`config.mk`:
```
export PLATFORM = ihp-sg13g2
export DESIGN_NAME = servo_pwm_multi_flat
export DESIGN_NICKNAME = d
export VERILOG_FILES = /design/src/rtl/servo_pwm_multi_if.sv /design/src/rtl/servo_pwm_multi.sv /design/src/flat_wrapper.sv
export SDC_FILE = /design/constraint.sdc
export NUM_CORES = 1
export LEC_CHECK = 0
export ABC_CLOCK_PERIOD_IN_PS = 6500
export BUFFER_PORTS_ARGS = -buffer_cell sg13g2_buf_2
export CAP_MARGIN = 10
export CORE_UTILIZATION = 40
export CTS_CLUSTER_DIAMETER = 80
export DETAILED_ROUTE_END_ITERATION = 6
export PLACE_DENSITY = 0.63
export SLEW_MARGIN = 15
export SYNTH_ARGS = -nofsm -noshare
export SYNTH_HDL_FRONTEND = slang
export SYNTH_SLANG_ARGS = --single-unit
export TNS_END_PERCENT = 30
```
`constraint.sdc`:
```
create_clock -name clk -period 6.5 [get_ports clk]
set_input_delay 0.975 -clock clk [delete_from_list [all_inputs] [get_ports clk]]
set_output_delay 0.975 -clock clk [all_outputs]
set_load 0.005 [all_outputs]
```
`src/rtl/servo_pwm_multi_if.sv`:
```
// Position-write port of the multi-channel servo PWM generator.
//   pos_valid  master -> slave  write request
//   pos_ready  slave -> master  write accepted when valid && ready
//   pos_ch     master -> slave  channel index
//   pos_data   master -> slave  target position (clamped by the slave)
//   pos_err    slave -> master  1-cycle pulse after a write to a nonexistent channel
interface servo_pwm_multi_if #(
  parameter int NUM_CH = 4,
  parameter int POS_W  = 16
);
  localparam int CHW = (NUM_CH > 1) ? $clog2(NUM_CH) : 1;

  logic             pos_valid;
  logic             pos_ready;
  logic [CHW-1:0]   pos_ch;
  logic [POS_W-1:0] pos_data;
  logic             pos_err;

  modport master (
    output pos_valid, pos_ch, pos_data,
    input  pos_ready, pos_err
  );

  modport slave (
    input  pos_valid, pos_ch, pos_data,
    output pos_ready, pos_err
  );
endinterface

```
`src/rtl/servo_pwm_multi.sv`:
```
// Multi-channel hobby-servo PWM generator. All channels share a single
// frame counter. Each channel has a host-written target position and a
// per-frame slew limiter. Position and enable only change on the last
// cycle of a frame, so every pulse within a frame has one exact width.
//   clk         system clock
//   rst_n       synchronous active-low reset
//   wr          position write port (slave side)
//   ch_enable   per-channel output enable, latched at frame boundary
//   servo_out   registered PWM outputs
//   at_target   current position equals target position
//   frame_tick  high on the last cycle of each frame
module servo_pwm_multi #(
  parameter int NUM_CH      = 4,
  parameter int PERIOD_CLKS = 500000,
  parameter int MIN_CLKS    = 25000,
  parameter int MAX_CLKS    = 50000,
  parameter int POS_W       = 16,
  parameter int SLEW_STEP   = 1000,
  parameter int INIT_POS    = 12500
) (
  input  logic              clk,
  input  logic              rst_n,
  servo_pwm_multi_if.slave  wr,
  input  logic [NUM_CH-1:0] ch_enable,
  output logic [NUM_CH-1:0] servo_out,
  output logic [NUM_CH-1:0] at_target,
  output logic              frame_tick
);

  localparam int CW    = $clog2(PERIOD_CLKS);
  localparam int CHW   = (NUM_CH > 1) ? $clog2(NUM_CH) : 1;
  localparam int RANGE = MAX_CLKS - MIN_CLKS;

  localparam logic [POS_W-1:0] RANGE_P = POS_W'(RANGE);
  localparam logic [POS_W-1:0] INIT_P  = POS_W'(INIT_POS);
  // Only applied when the step is smaller than the distance to target,
  // which is at most RANGE, so the truncation here never matters.
  localparam logic [POS_W-1:0] SLEW_P  = POS_W'(SLEW_STEP);
  localparam logic [31:0]      SLEW_U  = 32'(SLEW_STEP);
  localparam logic [CW-1:0]    LAST_C  = CW'(PERIOD_CLKS - 1);
  localparam logic [CW-1:0]    MIN_C   = CW'(MIN_CLKS);

  if (MAX_CLKS >= PERIOD_CLKS) begin : g_chk_period
    $error("servo_pwm_multi: MAX_CLKS must be below PERIOD_CLKS");
  end
  if (MIN_CLKS > MAX_CLKS) begin : g_chk_min
    $error("servo_pwm_multi: MIN_CLKS must not exceed MAX_CLKS");
  end
  if (POS_W < 31 && RANGE >= (1 << POS_W)) begin : g_chk_range
    $error("servo_pwm_multi: RANGE does not fit in POS_W bits");
  end
  if (NUM_CH < 1 || NUM_CH > 16) begin : g_chk_ch
    $error("servo_pwm_multi: NUM_CH must be 1..16");
  end

  logic [CW-1:0]    cnt;
  logic             accept;
  logic [POS_W-1:0] wdata;

  assign frame_tick = (cnt == LAST_C);
  assign accept     = wr.pos_valid && wr.pos_ready;
  // Out-of-range targets saturate at full scale instead of wrapping.
  assign wdata      = (wr.pos_data > RANGE_P) ? RANGE_P : wr.pos_data;

  always_ff @(posedge clk) begin
    if (!rst_n) begin
      cnt          <= '0;
      wr.pos_ready <= 1'b0;
      wr.pos_err   <= 1'b0;
    end else begin
      cnt          <= frame_tick ? '0 : cnt + 1'b1;
      wr.pos_ready <= 1'b1;
      wr.pos_err   <= accept && (32'(wr.pos_ch) >= 32'(NUM_CH));
    end
  end

  for (genvar g = 0; g < NUM_CH; g++) begin : g_ch
    logic [POS_W-1:0] tgt;
    logic [POS_W-1:0] cur;
    logic [POS_W-1:0] cur_nxt;
    logic [POS_W:0]   diff;
    logic [POS_W:0]   mag;
    logic [CW-1:0]    width;
    logic             en_q;
    logic             out_q;

    // One extra bit so the sign of tgt-cur survives the subtraction.
    assign diff  = {1'b0, tgt} - {1'b0, cur};
    assign mag   = diff[POS_W] ? (~diff + 1'b1) : diff;
    assign width = MIN_C + CW'(cur);

    always_comb begin
      cur_nxt = tgt;
      if (SLEW_STEP != 0 && 32'(mag) > SLEW_U) begin
        cur_nxt = diff[POS_W] ? (cur - SLEW_P) : (cur + SLEW_P);
      end
    end

    always_ff @(posedge clk) begin
      if (!rst_n) begin
        tgt   <= INIT_P;
        cur   <= INIT_P;
        en_q  <= 1'b0;
        out_q <= 1'b0;
      end else begin
        // Compare against the pre-increment count: the pin rises one clk
        // after count 0 and stays high for exactly width clks.
        out_q <= en_q && (cnt < width);
        if (frame_tick) begin
          cur  <= cur_nxt;
          en_q <= ch_enable[g];
        end
        // A write in the update cycle lands after cur_nxt was taken,
        // so it is only seen at the following frame boundary.
        if (accept && (wr.pos_ch == CHW'(g))) begin
          tgt <= wdata;
        end
      end
    end

    assign servo_out[g] = out_q;
    assign at_target[g] = (cur == tgt);
  end

endmodule
```
`src/flat_wrapper.sv`:
```
// flat-port wrapper written by rule: the top's interface ports become plain ports
module servo_pwm_multi_flat 
#(
  parameter int NUM_CH      = 4,
  parameter int PERIOD_CLKS = 500000,
  parameter int MIN_CLKS    = 25000,
  parameter int MAX_CLKS    = 50000,
  parameter int POS_W       = 16,
  parameter int SLEW_STEP   = 1000,
  parameter int INIT_POS    = 12500
)
  (clk, rst_n, ch_enable, servo_out, at_target, frame_tick, wr_pos_valid, wr_pos_ch, wr_pos_data, wr_pos_ready, wr_pos_err);
  servo_pwm_multi_if #(.NUM_CH(NUM_CH), .POS_W(POS_W)) wr_i ();
  input  logic clk;
  input  logic rst_n;
  input  logic [NUM_CH-1:0] ch_enable;
  output logic [NUM_CH-1:0] servo_out;
  output logic [NUM_CH-1:0] at_target;
  output logic frame_tick;
  input wire logic [$bits(wr_i.pos_valid)-1:0] wr_pos_valid;
  input wire logic [$bits(wr_i.pos_ch)-1:0] wr_pos_ch;
  input wire logic [$bits(wr_i.pos_data)-1:0] wr_pos_data;
  output wire logic [$bits(wr_i.pos_ready)-1:0] wr_pos_ready;
  output wire logic [$bits(wr_i.pos_err)-1:0] wr_pos_err;
  assign wr_i.pos_valid = wr_pos_valid;
  assign wr_i.pos_ch = wr_pos_ch;
  assign wr_i.pos_data = wr_pos_data;
  assign wr_pos_ready = wr_i.pos_ready;
  assign wr_pos_err = wr_i.pos_err;
  servo_pwm_multi #(.NUM_CH(NUM_CH), .PERIOD_CLKS(PERIOD_CLKS), .MIN_CLKS(MIN_CLKS), .MAX_CLKS(MAX_CLKS), .POS_W(POS_W), .SLEW_STEP(SLEW_STEP), .INIT_POS(INIT_POS)) u_core (.clk(clk), .rst_n(rst_n), .wr(wr_i), .ch_enable(ch_enable), .servo_out(servo_out), .at_target(at_target), .frame_tick(frame_tick));
endmodule
```
==> results of run 1 <==
[metrics by stage]
step	area, um^2	instances	setup WS (ps)	total power [mW]
floorplan	32150	2766	3767	1.650
global placement	30400	2634	3166	1.641
detailed placement	30400	2634	3057	1.648
CTS	32670	2691	2858	3.162
global route	32670	2691	2583	3.259
finish	32670	2691	2908	3.163
[layout make-up]
class                      count  area, um^2
fill                        4890       44020
multi-input combinational   2010       19640
clock inverter                 8       43.55
tie                          153        1110
clock buffer                  49        2223
inverter                      93       509.8
sequential                   152        7446
timing repair buffer         226        1702
[registers in the layout, summed over array words and instances, names as in the netlist]
signal,count
u_core.g_ch.en_q,4
u_core.g_ch.cur,64
u_core.g_ch.tgt,60
u_core.wr.pos_ready,1
u_core.cnt,19
u_core.g_ch.out_q,4
[layer usage]
metal / up-vias / share of wire [%] / GRT usage (%)
Metal2: 8341 / 50 / 23.43
Metal4: 11 / 6.7 / 0.6161
Metal5: - / 0.082 / 0
Metal3: 748 / 44 / 14.91
Metal1: 9086 / - / -
[cells in the final DEF (no fill, tap or decap)]
| master | count |
|---|---|
| sg13g2_nor3_1 | 122 |
| sg13g2_a21oi_2 | 4 |
| sg13g2_nand4_1 | 64 |
| sg13g2_nand2_1 | 264 |
| sg13g2_nand3b_1 | 17 |
| sg13g2_buf_1 | 192 |
| sg13g2_or3_1 | 19 |
| sg13g2_nor2_2 | 3 |
| sg13g2_nand2b_1 | 91 |
| sg13g2_nor2b_2 | 4 |
| sg13g2_and2_1 | 87 |
| sg13g2_inv_2 | 2 |
| sg13g2_nand3_1 | 137 |
| sg13g2_xnor2_1 | 56 |
| sg13g2_nor2b_1 | 92 |
| sg13g2_a221oi_1 | 73 |
| sg13g2_nand2_2 | 1 |
| sg13g2_buf_2 | 34 |
| sg13g2_a21oi_1 | 172 |
| sg13g2_dfrbpq_1 | 152 |
| sg13g2_or2_1 | 33 |
| sg13g2_mux2_1 | 37 |
| sg13g2_inv_1 | 99 |
| sg13g2_a22oi_1 | 70 |
| sg13g2_and4_1 | 18 |
| sg13g2_and3_1 | 37 |
| sg13g2_buf_16 | 49 |
| sg13g2_xor2_1 | 14 |
| sg13g2_o21ai_1 | 196 |
| sg13g2_a21o_1 | 59 |
| sg13g2_tielo | 1 |
| sg13g2_or4_1 | 28 |
| sg13g2_nand2b_2 | 5 |
| sg13g2_tiehi | 152 |
| sg13g2_nor4_1 | 45 |
| sg13g2_nor3_2 | 8 |
| sg13g2_nor4_2 | 3 |
| sg13g2_nor2_1 | 251 |
[synthesized netlist by cell type (all sizes together), types with 48 or more instances]
cell	n
nor3	130
a221oi	73
o21ai	196
a21o	59
nor2b	96
nand2b	96
nor4	48
nor2	254
inv	93
nand3	137
dfrbpq	152
a22oi	70
and2	87
a21oi	176
nand4	64
xnor2	56
buf	358
nand2	265
[cell families (layout without fill, tap and decap cells)]
logic type | Yosys count | in the layout | share of synthesized area (%)
simple gates | 1329 | 1329 | 38.58
compound gates | 574 | 574 | 19.21
buf+inv | 451 | 376 | 12.75
flops | 152 | 152 | 23.98
xor+xnor | 70 | 70 | 3.272
mux | 37 | 37 | 2.162
other cells | 2 | 153 | 0.04674
[worst max-delay path, delay by kind of cell (launching register included)]
| kind | cells | cell delay, ps |
|---|---|---|
| XOR/XNOR | 1 | 190 |
| AO/OA/AOI/OAI | 6 | 1440 |
| AND/OR/NAND/NOR | 3 | 370 |
| flip-flops | 1 | 200 |
| buffers and inverters | 1 | 110 |
[power by group through the flow]
stage / clock (mW) / combinational [mW] / sequential [mW]
after global placement: 0 / 0.383 / 1.26
after global routing: 1.57 / 0.439 / 1.25
after detailed placement: 0 / 0.390 / 1.26
final: 1.51 / 0.397 / 1.25
after floorplan: 0 / 0.400 / 1.25
after CTS: 1.52 / 0.392 / 1.25
[path summary, 6_finish.rpt]
kind / start / endpoint / slack, ps
min: u_core.g_ch[3].en_q / u_core.g_ch[3].en_q / 290
max reg2reg: u_core.g_ch[1].cur[1] / u_core.g_ch[1].cur[2] / 2990
min reg2reg: u_core.g_ch[3].en_q / u_core.g_ch[3].en_q / 290
max: u_core.g_ch[1].cur[1] / at_target[1] / 2910
==> impl_summary.md, run 1 <==
Outcome
The flow ran to the end, but the final reports show violations. The final reports fail on fanout limit.

Synthesis
Sequential cells were found to cover 23.98% of the synthesized design area. The number of different library cells in the post-synthesis netlist is 40. The top cell type's share of synthesized area is 23.98%. The yosys synthesis warning count is 1. Ranked by total cell area, the synthesized netlist is headed by sg13g2_dfrbpq_1 24%, sg13g2_nand2_1 6.2%, sg13g2_nor2_1 5.9%, sg13g2_o21ai_1 5.7%, sg13g2_buf_1 5.4%. The synthesized design spends more area on one cell type than any other, namely sg13g2_dfrbpq_1.

After synthesis the cells add up to 0.03106 mm^2. The cell count after synthesis is 2,615. The mean area per synthesized cell is 11.88 um^2.

The leading register cell type out of synthesis is sg13g2_dfrbpq_1. After synthesis the netlist holds a flip-flop and latch count of 152.

Final layout
The number of antenna diodes in the final layout is 0. For this run, the share of the core covered by cells in the final layout is 42.60%. In the final design database the tool counted 2,710 nets. Of the cells placed in the final design, the portion with a size suffix greater than 1 is 4.199%. The area growth from synthesis to layout is 5.194%.

Floorplan
The die is 313.6 um wide. The initial utilization of the core area, before any placement, comes to 40.50%. The well tap count is 0. The floorplan row count is 73. For this design the top-level I/O count stands at 36. The die is 313.6 um tall. The placeable core area is 0.07669 mm^2.

The area enclosed by the die boundary is 0.09837 mm^2.

Place
Detailed placement ended at an HPWL of 57.38 mm. Routability-driven placement finished with a final weighted congestion of 0.4865. The count of input and output buffers is 34.

Timing
The part of the cycle the worst path needs is 55.26%. The final critical delay including setup and external delays is 3592 ps. The total count of max-transition violations in the final report is 0. The tightest hold path in the finished design has a slack of 291.7 ps.

Setup repair after global routing left no endpoint under its margin. Static timing analysis puts the maximum clock frequency at 278.4 MHz. The number of hold violations in the final report came to 0. Setup violations remaining at the end of the flow were counted as 0. The worst pin sits at a relative slew slack of 62.43%.

The worst-margin pin slew is 942.0 ps. Between clock sinks in the finished design, the worst skew comes to 7.921 ps. The max-fanout violation count is 1.

Adding up every negative setup slack in the final design gives 0 ps.

Pwr
For this design the static power due to leakage is 2888 nW. The power density relative to cell area is 96.80 mW/mm^2. IR analysis of the VDD net gives a maximum drop of 4467 uV. The switching share of power is 21.65%. The combinational share of power is 12.6%. The net switching power figure is 684.7 uW. The register share of total power is 39.5%.

The internal power component is 2.475 mW. The share of total power dissipated in the clock network is 47.9%.

GRT
Global routing consumed, over all layers together, 9.524% of the routing resources. The global route total overflow is 0. Entering global routing, the biggest net connects 17 pins. The number of antenna violations at the first check in global routing came to 0.

The number of global-route vias before repair is 17,020. The first global-routing pass estimated 112.8 mm of wire.

CTS
The number of setup buffers added after CTS is 0. The total clock buffers created by CTS is 49. The total number of H-tree levels is 5.

The number of hold buffers added after cts is 0. After clock tree synthesis, the clock-pin slew on the worst setup and hold paths is 20 ps. The number of resized instances in the post-cts repair step is 0. TritonCTS built the clock tree.

In this run the deepest clock path goes through 3 buffers. The buffer type at the clock tree root is sg13g2_buf_16. Clock tree synthesis found a total of 152 sinks.

The clock latency reported for the late side of the worst-skew pair is 300 ps.

Worst setup path
The arrival time of data at the critical path endpoint is 2620 ps. The kind of end point of the critical path is an output pin. Of all nets on the critical path, the largest fanout is 7.

The cell with the most instances on the worst path is sg13g2_a221oi_1. On the worst path, the slowest cell contributes a delay of 410 ps. The kind of start point of the critical path is a flop. The kind of critical path is reg2out. The cell count of the worst reg-to-reg path is 14. The signal on the critical path passes through nand2b_2 -> a221oi_1 -> o21ai_1 -> a21o_1 -> a21oi_1 -> nor2_1 -> a221oi_1 -> xor2_1 -> a22oi_1 -> nor4_1 -> buf_2. The required time of the critical path is 5520 ps. The slowest stage of the critical path is the sg13g2_a221oi_1 cell.

Flow run
The tool flagged a number of max-cap violations equal to 0.

Min path
The type of the most critical hold path is reg2reg. The worst hold path was traced through 2 stages.

Drt
In this run, the number of DRC markers left after iteration 0 of detailed routing was 1,360. The first detailed-routing pass ran for 6 iterations. The count of nets left with antenna violations after detail routing is 0. The DRC violation count after routing is 0. Summing over every cut layer, the via total after detailed routing is 18,190.

The routed via count divided by cell count is 6.758. The average routed wire per standard cell is 27.21 um. Summed over all nets, wire length on Metal3 after detailed routing comes to 31.89 mm. Wires add up to 73.23 mm. For this block, wires on Metal2 add up to 36.39 mm.

Summed over all nets, wire length on Metal4 after detailed routing comes to 4.887 mm.
Note: power is estimated with default switching activity, not from simulation.
==> run 2, diff against run 1 <==
--- a/config.mk
+++ b/config.mk
@@ -5,7 +5,7 @@
 export SDC_FILE = /design/constraint.sdc
 export NUM_CORES = 1
 export LEC_CHECK = 0
-export ABC_CLOCK_PERIOD_IN_PS = 6500
+export ABC_CLOCK_PERIOD_IN_PS = 3750
 export BUFFER_PORTS_ARGS = -buffer_cell sg13g2_buf_2
 export CAP_MARGIN = 10
 export CORE_UTILIZATION = 40
==> constraint.sdc (replaced) <==
create_clock -name clk -period 3.75 [get_ports clk]
set_input_delay 0.5625 -clock clk [delete_from_list [all_inputs] [get_ports clk]]
set_output_delay 0.5625 -clock clk [all_outputs]
set_load 0.005 [all_outputs]
==> impl_summary.md, run 2 (synthesis gave the netlist of run 1 again) <==
GRT
The number of antenna violations at the first check in global routing is 0. Entering global routing, the biggest net connects 17 pins. The aggregate global-route resource usage is 9.659%. The number of global-route vias before repair is 17,290.

The first global-routing pass estimated 114.5 mm of wire. The global route total overflow is 0.

Drt
After detailed routing, the Metal3 layer carries 32.41 mm of wire. The count of nets left with antenna violations after detail routing is 0. In the detailed route, the total length drawn on Metal4 is 4.774 mm.

Dividing the detail-routed wire length by the instance count gives 27.40 um. For this block, the initial DRC count from the detailed router was 1,421. The detailed router put a total of 36.76 mm of wire on Metal2. The number of iterations in the first detailed-routing pass is 5.

The routed via count divided by cell count is 6.787. The routed design has 73.97 mm of wire. After detailed routing, the number of remaining DRC violations is 0. Summing over every cut layer, the via total after detailed routing is 18,320.

Worst setup path
The worst register-to-register path begins at u_core.g_ch[1].cur[1]. Data on the critical path arrives at its endpoint at 2870 ps. In this run the worst path has a maximum fanout of 8. The worst setup path is captured at an output pin. The largest individual stage delay along the critical path comes from the cell sg13g2_a221oi_1. STA classifies the critical path startpoint as a flop. The worst setup path is of the reg2out kind.

At the worst endpoint, the required time is 3190 ps. The worst stage delay on the critical path is 510 ps. The capture point of the worst path is at_target[1]. The number of cells on the worst reg-to-reg path is 13.

The reg-to-reg critical path endpoint is u_core.g_ch[1].cur[2]. The slack of the worst reg-to-reg path is 400 ps. Walking the worst path, the cells encountered are nand2b_2 -> a221oi_1 -> o21ai_1 -> nand4_1 -> and3_1 -> o21ai_1 -> a221oi_1 -> xor2_1 -> a22oi_1 -> nor4_1 -> buf_2. The source of the critical timing path is u_core.g_ch[1].cur[1].

CTS
The number of hold buffers added after cts is 0. TritonCTS built the clock tree. The clock latency reported for the late side of the worst-skew pair is 300 ps.

The total clock sinks is 152. The number of buffers added for setup after CTS is 0. The maximum number of buffers from clock root to sink is 3. Clock-pin slew was measured on the worst setup and hold paths at 20 ps. CTS placed an instance of sg13g2_buf_16 at the clock tree root. Counting the buffers created by CTS gives 49. The total number of H-tree levels is 5.

Once the clock tree was built, the resizer swapped 0 gates to a different size.

Place
Buffers placed on the I/O ports in this run total 34. The estimated wirelength of the detail-placed design is 57.82 mm. The placed instance count is 2,642.

The standard cell area after detailed placement is 0.03046 mm^2. The placer congestion estimate is 0.4863.

Final layout
The flip-flop count of the largest register, all copies and words added is 64. In the layout the commonest cells are 264 x sg13g2_nand2_1, 251 x sg13g2_nor2_1, 199 x sg13g2_buf_1, 196 x sg13g2_o21ai_1, 172 x sg13g2_a21oi_1. For this run, the number of standard cells in the final layout without fillers is 2,699. In the final layout, the registers with the most flip-flops are u_core.g_ch.cur x64, u_core.g_ch.tgt x60, u_core.cnt x19. The number of nets in the layout is 2,718. The library cell used most frequently in the layout, excluding fill and tap cells, is sg13g2_nand2_1. The number of antenna diodes in the final layout is 0. The post-route netlist has 4.224% of its cells at a drive strength greater than 1. The area overhead of the layout relative to synthesis is 5.387%. The most flop-heavy register is u_core.g_ch.cur. The filler cells instantiated in the layout total 4,920.

The design area is 0.03273 mm^2.

Timing
Setup repair after global routing left no endpoint under its margin. The number of hold violations in the final report is 0. After routing, the total negative slack on setup checks comes to 0 ps. The worst slew margin relative to its limit is 72.56%. The total count of max-transition violations in the final report came to 0. At the pin with the least slew margin, the transition time is 688.1 ps. The worst path uses 91.50% of the clock period.

The max-fanout violation count is 1. The setup clock skew after layout is 9.485 ps. The routed design could run at a clock period as short as 3431 ps. Timing would allow up to 291.5 MHz. The setup-violating endpoint count in the final report is 0.

Floorplan
In this run the standard cell core region covers 0.07669 mm^2. The starting density of the core is 40.50%. In this run the count of I/O pins placed on the die edge is 36. The floorplan row count is 73. The floorplan step defined a die boundary enclosing 0.09837 mm^2. In this run the vertical extent of the chip is 313.6 um. The width of the chip is 313.6 um. The well tap count is 0.

Outcome
The final reports fail on fanout limit. The run finished, with violations left.

Pwr
Summed over all cells, the static leakage comes to 2876 nW. The worst-case vdd ir drop is 3738 uV. Dividing total power by cell area gives a power density of 168.2 mW/mm^2.

Min path
The hold-critical path depth is 2. In this run the worst hold path is classified as reg2reg.

Flow run
Max-cap violations in this run came to 0.
## run 2: cell count changes in the layout (fill, tap and decap cells not counted)
| cell | delta |
|---|---|
| sg13g2_buf_1 | +7 |
| sg13g2_buf_2 | +1 |
## run 2: worst max-delay path: cells and delay by family, from the launching register on
family / cells / cell delay [ps]
XOR/XNOR: 1 / 220
AO/OA/AOI/OAI: 5 / 1420
AND/OR/NAND/NOR: 4 / 620
buffers and inverters: 1 / 120
flip-flops: 1 / 210
## run 2: report_power, final
group          total (mW)  internal (mW)  switching (mW)
sequential           2.17           2.15          0.0177
clock                2.64           1.90           0.740
combinational       0.699          0.249           0.450
total                5.51           4.30            1.21
## run 2: worst min path at each step
stage / from / end / slack [ps]
finish: u_core.g_ch[3].en_q / u_core.g_ch[3].en_q / 300
global route: u_core.g_ch[3].en_q / u_core.g_ch[3].en_q / 320
CTS: u_core.g_ch[3].en_q / u_core.g_ch[3].en_q / 300
detailed placement: u_core.g_ch[3].en_q / u_core.g_ch[3].en_q / 290
global placement: u_core.g_ch[3].en_q / u_core.g_ch[3].en_q / 280
floorplan: u_core.g_ch[0].en_q / u_core.g_ch[0].out_q / 250
## run 2: area by class of cell
class,instances,area [um^2],area share (%)
Inverter,93,509.8,1.558
Tie cell,153,1110,3.393
Clock buffer,49,2223,6.791
Timing Repair Buffer,234,1762,5.383
Multi-Input combinational cell,2010,19640,59.99
Clock inverter,8,43.55,0.1330
Sequential cell,152,7446,22.75
## run 2: per-layer routing
layer	up-vias	global-route usage [%]	part of all wire [%]
Metal4	8	0.6031	6.5
Metal5	-	0	0.028
Metal1	9095	-	-
Metal3	768	15.35	44
Metal2	8446	23.50	50
## run 2: metrics by stage
step | hold WS, ps | utilization (%) | worst slack (ps) | total power, mW
after global routing | 317.3 | 42.68 | 69.94 | 5.670
after floorplan | 248.7 | - | 1283 | 2.859
final | 297.9 | 42.68 | 318.9 | 5.506
after CTS | 298.9 | 42.68 | 351.0 | 5.501
after global placement | 284.6 | 39.72 | 634.4 | 2.850
after detailed placement | 293.0 | 39.72 | 508.1 | 2.866
